--- src/rtl/skid_buffer_pipe.sv ---
// Two-entry skid buffer: fully registered valid/ready pipeline stage with a main and an overflow register.
// Optional synchronous flush port, enabled by defining SKID_BUF_FLUSH_EN.
module skid_buffer_pipe #(
  parameter int DATA_W   = 8,
  parameter bit DATA_RST = 1'b1
) (
  input  logic              clk,
  input  logic              rst_n,
  input  logic              s_valid,
  output logic              s_ready,
  input  logic [DATA_W-1:0] s_data,
  output logic              m_valid,
  input  logic              m_ready,
  output logic [DATA_W-1:0] m_data,
  output logic [1:0]        count
`ifdef SKID_BUF_FLUSH_EN
  ,
  input  logic              flush
`endif
);

  // Handshake: a beat moves on a side at a rising edge when its valid and ready are
  // both high; valid never waits on ready, and s_ready/m_valid/m_data come straight from flops.
  typedef enum logic [1:0] {
    EMPTY = 2'd0,
    BUSY  = 2'd1,
    FULL  = 2'd2
  } state_e;

  state_e              state_q, state_d;
  logic                m_valid_q, s_ready_q;
  logic [DATA_W-1:0]   main_q, skid_q, main_d;
  logic                main_we, skid_we;
  logic                in_fire, out_fire;

  assign in_fire  = s_valid & s_ready_q;
  assign out_fire = m_valid_q & m_ready;

  always_comb begin
    state_d = state_q;
    main_we = 1'b0;
    skid_we = 1'b0;
    main_d  = s_data;
    case (state_q)
      EMPTY: begin
        if (in_fire) begin
          main_we = 1'b1;
          state_d = BUSY;
        end
      end
      BUSY: begin
        if (in_fire && out_fire) begin
          main_we = 1'b1;
        end else if (in_fire) begin
          skid_we = 1'b1;
          state_d = FULL;
        end else if (out_fire) begin
          state_d = EMPTY;
        end
      end
      FULL: begin
        if (out_fire) begin
          main_we = 1'b1;
          main_d  = skid_q;
          state_d = BUSY;
        end
      end
      default: state_d = EMPTY;
    endcase
`ifdef SKID_BUF_FLUSH_EN
    // Flush wins over any transfer; the data registers are left untouched.
    if (flush) begin
      state_d = EMPTY;
      main_we = 1'b0;
      skid_we = 1'b0;
    end
`endif
  end

  always_ff @(posedge clk or negedge rst_n) begin
    if (!rst_n) begin
      state_q   <= EMPTY;
      m_valid_q <= 1'b0;
      s_ready_q <= 1'b1;
    end else begin
      state_q   <= state_d;
      m_valid_q <= (state_d != EMPTY);
      s_ready_q <= (state_d != FULL);
    end
  end

  generate
    if (DATA_RST) begin : g_data_rst
      always_ff @(posedge clk or negedge rst_n) begin
        if (!rst_n) begin
          main_q <= '0;
          skid_q <= '0;
        end else begin
          if (main_we) main_q <= main_d;
          if (skid_we) skid_q <= s_data;
        end
      end
    end else begin : g_data_norst
      always_ff @(posedge clk) begin
        if (main_we) main_q <= main_d;
        if (skid_we) skid_q <= s_data;
      end
    end
  endgenerate

  assign s_ready = s_ready_q;
  assign m_valid = m_valid_q;
  assign m_data  = main_q;
  // State encoding equals occupancy, so count doubles as the visible FSM state.
  assign count   = state_q;

endmodule

--- config.mk ---
export PLATFORM = ihp-sg13g2
export DESIGN_NAME = skid_buffer_pipe
export DESIGN_NICKNAME = d
export VERILOG_FILES = /design/src/rtl/skid_buffer_pipe.sv
export SDC_FILE = /design/constraint.sdc
export NUM_CORES = 1
export LEC_CHECK = 0
export ABC_AREA = 1
export BUFFER_PORTS_ARGS = -buffer_cell sg13g2_buf_2
export CAP_MARGIN = 20
export CORE_AREA = 18 18 81 84
export CTS_BUF_LIST = sg13g2_buf_4
export DETAILED_ROUTE_END_ITERATION = 8
export DIE_AREA = 0 0 99 102
export GPL_ROUTABILITY_DRIVEN = 0
export PLACE_DENSITY = 0.69
export SLEW_MARGIN = 20
export SYNTH_ARGS = -nofsm -noshare
export SYNTH_HDL_FRONTEND = slang
export SYNTH_SLANG_ARGS = --single-unit
--- constraint.sdc ---
create_clock -name clk -period 1.5 [get_ports clk]
set_clock_uncertainty 0.05 [all_clocks]
set_input_delay 0.225 -clock clk [delete_from_list [all_inputs] [get_ports clk]]
set_output_delay 0.225 -clock clk [all_outputs]
set_load 0.005 [all_outputs]
; ---- Yosys cells after proc, flatten, opt, wreduce, memory -nomap -nowiden
; Cells that the tools add are included.
[totals]
inputBits = 12
rom_bits = 0
latch_bits = 0
ramBits = 0
mem_count = 0
regBits = 20
[op_classes]
bitwise_logic = 2
n_reduce_logical = 3
n_mul = 0
eq_ne = 3
div_mod_pow = 0
magnitude_cmp = 0
add_sub_neg = 0
shift = 0
mux = 14
[op_table]
columns = cell, count
row1 = 8-bit 2-to-1 mux, 2
row2 = 2-bit 2-to-1 mux, 5
row3 = 2-bit one-hot mux with 3 select lines, 1
row4 = 1-bit 2-to-1 mux, 5
row5 = 1-bit one-hot mux with 3 select lines, 1
row6 = 1-bit AND, 2
row7 = "2-bit by 1-bit equality test with 1-bit output, second input constant", 1
row8 = "2-bit equality test, second input constant", 1
row9 = 2-bit zero test, 1
row10 = "2-bit inequality test, second input constant", 1
row11 = 2-bit nonzero test, 1
row12 = 1-bit logical AND, 1

; ---- Depth between registers and ports, before layout
; Gate-level depths: netlist of the first run.
[depth]
word_depth = 6
depth_mapped = 8

; ---- Worst setup path before layout of the first run
; No wires, ideal clock.
[synth_path]
path_type = input-to-reg
startpoint = input m_ready
endpoint = register main_q[5], in the netlist m_data[5]
path_stages = 7
setup_ps = 118
required_time_ps = 1332
setup_slack_ps = 619
t_arrival_ps = 713
path_cell_list = nand2_2 nor2_2 buf_8 nand2_2 o21ai_1 nand2_1 nand2_1
[synth_between]
elab_chain_len = 4
elab_cells_between_ends = 7
classes_between = mux: 5 / bitwise: 1 / reduce/logical: 1
[synth_rtl]
columns = item, line
row1 = "start, declared", 13  ; input logic m_ready,
row2 = 1-bit AND *, 37  ; assign out_fire = m_valid_q & m_ready;
row3 = 1-bit logical AND, 52  ; if (in_fire && out_fire) begin
row4 = 1-bit 2-to-1 mux, 52
row5 = 1-bit one-hot mux with 3 select lines, 44  ; case (state_q)
row6 = "end signal, assigned", 99  ; if (main_we) main_q <= main_d;
row7 = "end, declared", 32  ; logic [DATA_W-1:0] main_q, skid_q, main_d;
; Every way passes the cells marked *; elsewhere a longest branch is shown, timed or not.
; A chain may end at the register's enable or synchronous reset.

; ---- Final worst setup path of the first run
[layout_path]
startpoint = register s_ready_q, in the netlist s_ready
endpoint = register main_q[7], in the netlist m_data[7]
[layout_between]
elab_chain_len = 4
elab_cells_between_ends = 5
classes_between = mux: 3 / bitwise: 1 / reduce/logical: 1
[layout_rtl]
columns = item, line
row1 = "start, declared", 31  ; logic m_valid_q, s_ready_q;
row2 = "start signal, assigned", 88  ; s_ready_q <= (state_d != FULL);
row3 = 1-bit AND *, 36  ; assign in_fire = s_valid & s_ready_q;
row4 = 1-bit logical AND, 52
row5 = 1-bit 2-to-1 mux, 52
row6 = 1-bit one-hot mux with 3 select lines *, 44
; Marks and branches as above.

==> results of run 1 <==
[synth_stat cells]
library cell / count
nand2_2: 6
buf_4: 1
o21ai_1: 16
nand3b_1: 1
buf_8: 1
nand2_1: 36
dfrbpq_1: 20
nor2_2: 3
inv_1: 13
nand4_1: 1
nand3_1: 11
inv_4: 1
buf_2: 2
[area by class of cell]
class,instances,area share [%]
Sequential cell,20,48.30
Inverter,14,4.025
Timing Repair Buffer,31,13.15
Clock buffer,5,3.578
Multi-Input combinational cell,74,30.95
[registers in the layout (all words and copies together) (netlist names)]
name	flops
m_data	8
skid_q	8
m_valid	1
s_ready	1
count	2
[layer usage]
| layer | part of all wire (%) | GRT usage, % | wire length (um) |
|---|---|---|---|
| Metal2 | 55 | 11.10 | 1570 |
| Metal5 | 0 | 0 | 0 |
| Metal3 | 43 | 7.395 | 1228 |
| Metal4 | 2.8 | 0.3761 | 81 |
[critical path, cell delays in order (launching register included)]
cell and delay, ns:
dfrbpq_1 0.19, nor2_2 0.09, nand3b_1 0.27, buf_1 0.17, nand2_2 0.09, nand2_1 0.07, nand2_1 0.04
[kinds of logic (layout without fill, tap and decap cells)]
logic type,count (synthesis),count (layout),synth area share (%)
DFF,20,20,56.13
and+or+nand+nor,58,58,27.65
AOI/OAI and AO/OA,16,16,8.316
buffers and inverters,18,50,7.900
[through the flow]
step                instance area [sq um]  hold WS, ns
global placement                     1956       0.2286
CTS                                  2029       0.1822
floorplan                            1745       0.2177
finish                               2029       0.1862
detailed placement                   1956       0.2344
global route                         2029       0.1788
[where the power goes]
part	internal [mW]	switching (mW)	total, mW
clock network	0.122	0.107	0.230
logic	0.225	0.280	0.505
registers	1.08	0.0859	1.17
[worst min-delay path by stage]
| stage | end | slack [ns] | cells after the start |
|---|---|---|---|
| 2_1_floorplan | skid_q[6]$_DFFE_PN0P_ | 0.22 | 2 |
| 3_5_place_dp | skid_q[3]$_DFFE_PN0P_ | 0.23 | 2 |
| 6_report | skid_q[3]$_DFFE_PN0P_ | 0.19 | 3 |
| 4_1_cts | skid_q[3]$_DFFE_PN0P_ | 0.18 | 3 |
| 5_1_grt | skid_q[1]$_DFFE_PN0P_ | 0.18 | 3 |
| 3_3_place_gp | skid_q[0]$_DFFE_PN0P_ | 0.23 | 2 |
==> reports/qor.yml, run 1 <==
start_util_pct: 43.53
worstRegToRegCells: 6
wirelength_um: 2880
synth_fp_nets: 124
ctsHoldBuffers: 0
fin_crit_ns: 1.078
clock.fmax_ghz: 0.9279
multi_input_area_sq_um: 627.8
nNetsFinal: 158
worst_ep_arrival_time_ns: 1.09
period_share_pct: 71.85
drt_iter0_drc: 37
cts_resized: 0
antenna_found_initial: 0
drcViolationCount: 0
synth_seq_cells: 20
peakVddDrop_mv: 7.023
synth_area_per_cell_sq_um: 15.58
ys_top_cells_by_area: "dfrbpq_1 56%, nand2_1 15%, o21ai_1 8.3%"
setup-violations-final: 0
crit_fanout: 8
r2r_setup_slack_ns: 0.42
hold_violations: 0
max_cap_violations: 0
crit_type: "reg -> reg"
core_area_sq_mm: 0.004010
synth_warnings: 1
path_clk_slew_ns: 0.04
tap_cells: 0
dieArea_sq_mm: 0.01010
endpoint: "m_data[7]$_DFFE_PN0P_"
drive_gt1_share_pct: 26.39
clk_latency_ns: 0.18
hp-start: "s_data[3]"
cp-startpoint: "s_ready$_DFF_PN1_"
netlist_area_sq_mm: 0.001745
synthCells: 112
relSlewSlack_pct: 88.51
dp_cells: 139
regToRegEndpoint: "m_data[7]$_DFFE_PN0P_"
grt_pass1_wl_um: 4903
synth_area_leader_cell: "dfrbpq_1"
cts_setup_buffers: 0
p_total_mw: 1.901
layout_commonest_cell: "nand2_1"
ys_types: 13
cp-start-kind: "register"
post-dp-hpwl_um: 2301
via_per_inst: 5.340
setup_tns_ns: 0
grt_pass1_vias: 853
firstDrtPassIters: 4
wl_per_cell_um: 20.00
tightest_slew_ns: 0.2882
place_ws_ns: 0.2942
grt.overflow.total: 0
drv_fanout: 0
n_antenna_cell: 0
clockRootBuffer: "buf_4"
final_cell_mix: "36 x nand2_1, 23 x buf_2, 20 x dfrbpq_1, 16 x o21ai_1, 13 x inv_1"
numCtsBuffers: 5
synth_top_area_share_pct: 56.13
cp-end-kind: "register"
cts_tree: "built"
p_leak_nw: 132.8
fin_util_pct: 50.59
io_buffers: 23
report.final.slew_viol_count: 0
rows: 17
status: "complete, no violations"
grt_usage_pct: 4.620
powerDensity_mw_per_mm2: 937.2
regArea_sq_um: 979.8
hp-class: "in -> reg"
fill_cells: 243
layoutNonFillerInstCount: 144
rsz0062_at_grt: "false"
die_h_um: 102
grt_max_degree: 9
num_vias: 769
ant_nets: 0
ys_seq_area_share_pct: 56.13
clock_sinks: 20
setup_ws_ns: 0.4223
htree_levels: 2
r2r_start: "s_ready$_DFF_PN1_"
dieWidth_um: 99
io_pins: 24
cp.required_ns: 1.52
cts.path.max_buffers: 2
area_growth_pct: 16.22
(Power assumes the default switching activity.)
==> run 2: changes to the inputs <==
==> constraint.sdc (replaced) <==
create_clock -name clk -period 1 [get_ports clk]
set_clock_uncertainty 0.05 [all_clocks]
set_input_delay 0.15 -clock clk [delete_from_list [all_inputs] [get_ports clk]]
set_output_delay 0.15 -clock clk [all_outputs]
set_load 0.005 [all_outputs]
==> run 2 against run 1 <==
Clock power is 53% higher. Worst hold slack lost 0.077 ns. Largest power group unchanged. Non-clock buffer count is 8 higher. Combinational power grew 63%. Sequential cell count stayed put. Largest cell class unchanged. Die area is the same. Global-route usage decreased by 0.16 points. Register-to-register slack worse by 0.33 ns. Critical endpoint is now m_data[4]$_DFFE_PN0P_. Worst setup slack worse by 0.33 ns. Via count increased by 5.6%.
==> reports/qor.yml, run 2 (same netlist as run 1, synthesis figures left out) <==
cts_tree: "built"
max_stage_delay_ns: 0.21  # -0.06 ns
grt.overflow.total: 0  # unchanged
fin_crit_ns: 0.9106  # -0.1671 ns
report.final.slew_viol_count: 0  # unchanged
powerDensity_mw_per_mm2: 1387  # +48%
dieWidth_um: 99  # unchanged
drv_fanout: 0  # unchanged
fill_cells: 244  # +0.41%
crit_type: "reg -> reg"
max_cap_violations: 0  # unchanged
grt_max_degree: 9  # unchanged
wirelength_um: 3007  # +4.4%
io_buffers: 23  # unchanged
setup_tns_ns: 0  # unchanged
drive_gt1_share_pct: 30.92  # +4.5 points
status: "complete, no violations"
numCtsBuffers: 5  # unchanged
io_pins: 24  # unchanged
grt_usage_pct: 4.464  # -0.16 points
die_h_um: 102  # unchanged
firstDrtPassIters: 4  # unchanged
fin_area_sq_mm: 0.002117  # +4.4%
grt_pass1_vias: 790  # -7.4%
regArea_sq_um: 985.2  # +0.56%
via_per_inst: 5.342  # about the same
cp.required_ns: 1.02  # -0.50 ns
nNetsFinal: 166  # +5.1%
dp_cells: 143  # +2.9%
htree_levels: 2  # unchanged
layoutNonFillerInstCount: 152  # +5.6%
place_ws_ns: 0.04568  # -0.2485 ns
ant_nets: 0  # unchanged
cts.path.max_buffers: 2  # unchanged
clock.fmax_ghz: 1.098  # +18%
wl_per_cell_um: 19.78  # -1.1%
multi_input_area_sq_um: 627.8  # unchanged
rows: 17  # unchanged
period_share_pct: 91.06  # +19 points
num_vias: 812  # +5.6%
cp-end-kind: "register"
post-dp-hpwl_um: 2426  # +5.4%
crit_fanout: 5  # -3
hold_violations: 0  # unchanged
antenna_found_initial: 0  # unchanged
clockRootBuffer: "buf_4"
start_util_pct: 43.53  # unchanged
layout_commonest_cell: "nand2_1"
final_cell_mix: "36 x nand2_1, 28 x buf_2, 17 x dfrbpq_1, 16 x o21ai_1, 13 x inv_1"
setup_ws_ns: 0.08937  # -0.3329 ns
area_growth_pct: 21.31
cp-start-kind: "register"
grt_pass1_wl_um: 4694  # -4.3%
setup-violations-final: 0  # unchanged
p_total_mw: 2.936  # +54%
dieArea_sq_mm: 0.01010  # unchanged
n_antenna_cell: 0  # unchanged
tightest_slew_ns: 0.1308  # -0.1574 ns
p_leak_nw: 126.6  # -4.7%
peakVddDrop_mv: 10.65  # +52%
rsz0062_at_grt: "false"
place_area_sq_mm: 0.002009  # +2.7%
ctsHoldBuffers: 0  # unchanged
drt_iter0_drc: 74  # +100%
drcViolationCount: 0  # unchanged
worst_ep_arrival_time_ns: 0.93  # -0.16 ns
path_clk_slew_ns: 0.04  # about the same
core_area_sq_mm: 0.004010  # unchanged
tap_cells: 0  # unchanged
crit_top_cell: "nand2_1"
hp-class: "in -> reg"
relSlewSlack_pct: 94.78  # +6.3 points
path_cells: "nand2_2, nor2_2, buf_1, nand2_1, o21ai_1, nand2_1, nand2_1"
clock_sinks: 20  # unchanged
critPathSlowestCell: "dfrbpq_2"
clk_latency_ns: 0.19  # about the same
run 2: worst paths after layout:
check | from | endpoint | slack, ns | cells after the start
worst max-delay path | count[1]$_DFF_PN0_ | m_data[4]$_DFFE_PN0P_ | 0.09 | 7
worst min-delay path | s_data[4] | skid_q[4]$_DFFE_PN0P_ | 0.11 | 3
worst max register to register | count[1]$_DFF_PN0_ | m_data[4]$_DFFE_PN0P_ | 0.09 | 7
worst min register to register | skid_q[6]$_DFFE_PN0P_ | skid_q[6]$_DFFE_PN0P_ | 0.25 | 2
max in group asynchronous | rst_n | m_data[4]$_DFFE_PN0P_ | 0.55 | 2
min in group asynchronous | rst_n | skid_q[1]$_DFFE_PN0P_ | 0.14 | 1
run 2: stage by stage:
| stage | hold WS, ns | utilization, % |
|---|---|---|
| after floorplan | 0.1970 | - |
| after global placement | 0.2316 | 50.09 |
| after global routing | 0.1118 | 52.81 |
| final | 0.1091 | 52.81 |
| after detailed placement | 0.2364 | 50.09 |
| after CTS | 0.1064 | 51.90 |
run 2: critical path: cells and delay by family (launching register included):
family | cells | cell delay (ns)
buffers and inverters | 1 | 0.11
DFF | 1 | 0.21
and+or+nand+nor | 5 | 0.36
AOI/OAI and AO/OA | 1 | 0.05
run 2: where the power goes:
part | switching, mW | internal [mW] | total, mW
logic | 0.441 | 0.381 | 0.822
clock network | 0.168 | 0.184 | 0.351
registers | 0.131 | 1.63 | 1.76
total | 0.739 | 2.20 | 2.94
run 2: routing by layer:
layer | global-route usage [%] | vias up | wire length, um
Metal1 | - | 452 | -
Metal2 | 10.91 | 354 | 1671
Metal3 | 7.284 | 6 | 1303
Metal4 | 0 | 0 | 33
Metal5 | 0 | - | 0
run 2: repair_timing:
action / 4_1_cts / 5_1_grt
endpoints found under the setup margin: 0 / 13
resized for setup: 0 / 4
setup buffers: 0 / 4
run 2: layout make-up:
type,instances,area share (%)
flip-flops and latches,20,46.53
multi-input cells,74,29.65
inverters,14,3.856
repair buffers,39,16.54
clock buffers,5,3.428
==> run 3: changes to the inputs <==
--- a/config.mk
+++ b/config.mk
@@ -14,6 +14,7 @@
 export DIE_AREA = 0 0 99 102
 export GPL_ROUTABILITY_DRIVEN = 0
 export PLACE_DENSITY = 0.69
+export RECOVER_POWER = 25
 export SLEW_MARGIN = 20
 export SYNTH_ARGS = -nofsm -noshare
 export SYNTH_HDL_FRONTEND = slang
==> run 3 against run 2 <==
Sequential share of layout area grew 0.080 points. Global-route usage is the same. Sequential power is essentially flat. Register-to-register slack is essentially flat. Clock power is essentially flat. Routed wire length grew 0.17%. Via count shrank 0.49%. First-iteration DRC count grew 2.7%. Count of clock-buffer cells in the layout is the same. Critical path depth is the same. Final cell count is the same. Critical path type unchanged. Critical endpoint unchanged.
==> reports/qor.yml, run 3 (same netlist as run 1, synthesis figures left out) <==
drt_iter0_drc: 76  # +2.7%
firstDrtPassIters: 4  # unchanged
tap_cells: 0  # unchanged
setup_tns_ns: 0  # unchanged
clockRootBuffer: "buf_4"
drive_gt1_share_pct: 29.61  # -1.3 points
post-dp-hpwl_um: 2426  # unchanged
worstRegToRegCells: 7  # unchanged
status: "complete, no violations"
whs_path_depth: 3  # unchanged
nNetsFinal: 166  # unchanged
setup-violations-final: 0  # unchanged
rsz0062_at_grt: "false"
hold_violations: 0  # unchanged
ant_nets: 0  # unchanged
wl_per_cell_um: 19.82  # +0.17%
tightest_slew_ns: 0.1954  # +0.06457 ns
worst_ep_arrival_time_ns: 0.93  # about the same
antenna_found_initial: 0  # unchanged
r2r_start: "count[1]$_DFF_PN0_"
area_growth_pct: 21.10
crit_fanout: 5  # unchanged
grt_pass1_vias: 790  # unchanged
cts.path.max_buffers: 2  # unchanged
io_buffers: 23  # unchanged
report.final.slew_viol_count: 0  # unchanged
peakVddDrop_mv: 10.65  # about the same
die_h_um: 102  # unchanged
grt_usage_pct: 4.464  # unchanged
final_cell_mix: "36 x nand2_1, 26 x buf_2, 17 x dfrbpq_1, 16 x o21ai_1, 13 x inv_1"
io_pins: 24  # unchanged
hold_ws_ns: 0.1091  # unchanged
rows: 17  # unchanged
ctsHoldBuffers: 0  # unchanged
n_antenna_cell: 0  # unchanged
dieArea_sq_mm: 0.01010  # unchanged
cp-end-kind: "register"
core_area_sq_mm: 0.004010  # unchanged
clock.fmax_ghz: 1.098  # about the same
start_util_pct: 43.53  # unchanged
period_share_pct: 91.08  # about the same
grt.overflow.total: 0  # unchanged
htree_levels: 2  # unchanged
via_per_inst: 5.316  # -0.49%
regToRegEndpoint: "m_data[4]$_DFFE_PN0P_"
drv_fanout: 0  # unchanged
num_vias: 808  # -0.49%
hp-class: "in -> reg"
relSlewSlack_pct: 92.21  # -2.6 points
hp-start: "s_data[4]"
fin_crit_ns: 0.9108  # +0.0001951 ns
r2r_setup_slack_ns: 0.09  # about the same
p_leak_nw: 126.5  # -0.11%
drcViolationCount: 0  # unchanged
cp-start-kind: "register"
path_clk_slew_ns: 0.04  # about the same
grt_max_degree: 9  # unchanged
clk_latency_ns: 0.19  # about the same
cp-startpoint: "count[1]$_DFF_PN0_"
cp.required_ns: 1.02  # about the same
cts_tree: "built"
max_cap_violations: 0  # unchanged
holdPathEnd: "skid_q[4]$_DFFE_PN0P_"
numCtsBuffers: 5  # unchanged
crit_type: "reg -> reg"
wirelength_um: 3012  # +0.17%
powerDensity_mw_per_mm2: 1389  # +0.15%
fill_cells: 244  # unchanged
dieWidth_um: 99  # unchanged
clock_sinks: 20  # unchanged
layout_commonest_cell: "nand2_1"
grt_pass1_wl_um: 4694  # unchanged
-- run 3: cell count changes in the layout (fill, tap and decap cells not counted) --
| cell | delta |
|---|---|
| buf_1 | +2 |
| buf_2 | -2 |
-- run 3: per-layer routing --
layer   track usage, %  routed length [um]  part of all wire [%]  vias up
Metal4               0                  33                   1.1        0
Metal5               0                   0                     0        -
Metal2           10.91                1685                    56      350
Metal3           7.284                1293                    43        6
Metal1               -                   -                     -      452
-- run 3: through the flow --
stage          worst slack, ns  total power [mW]  util, %  cell area (sq um)  instances
3_5_place_dp           0.04568             2.581    50.09               2009        143
3_3_place_gp           0.06936             2.548    50.09               2009        143
4_1_cts                0.03755             2.935    51.90               2081        148
5_1_grt               0.001555             3.120    52.71               2114        152
6_report               0.08918             2.936    52.71               2114        152
2_1_floorplan           0.1400             2.228        -               1745        112
-- run 3: timing repair --
| action | in CTS | in global routing |
|---|---|---|
| endpoints found under the setup margin | 0 | 13 |
| setup buffers | 0 | 4 |
| resized for setup | 0 | 4 |
-- run 3: layout make-up --
type | count | area, sq um | area share (%)
inverters | 14 | 81.65 | 3.863
flip-flops and latches | 20 | 985.2 | 46.61
clock buffers | 5 | 72.58 | 3.433
repair buffers | 39 | 346.6 | 16.39
multi-input cells | 74 | 627.8 | 29.70
-- run 3: power by group --
| part | total, mW | switching (mW) | internal [mW] |
|---|---|---|---|
| Combinational | 0.822 | 0.441 | 0.380 |
| Clock | 0.351 | 0.168 | 0.184 |
| Sequential | 1.76 | 0.131 | 1.63 |
| Total | 2.94 | 0.740 | 2.20 |
-- run 3: critical path, stage by stage (launching register included) --
cell and delay, ns:
dfrbpq_2 0.21, nand2_2 0.07, nor2_2 0.12, buf_1 0.11
nand2_1 0.05, o21ai_1 0.05, nand2_1 0.08, nand2_1 0.04
-- run 3: worst max path at each step --
stage                                  to  slack (ns)  cells past startpoint
floorplan           m_data[5]$_DFFE_PN0P_        0.14                      7
global placement    skid_q[5]$_DFFE_PN0P_        0.07                      6
detailed placement  m_data[7]$_DFFE_PN0P_        0.05                      9
CTS                 m_data[7]$_DFFE_PN0P_        0.04                      7
global route        m_data[7]$_DFFE_PN0P_       0.002                      6
finish              m_data[4]$_DFFE_PN0P_        0.09                      7
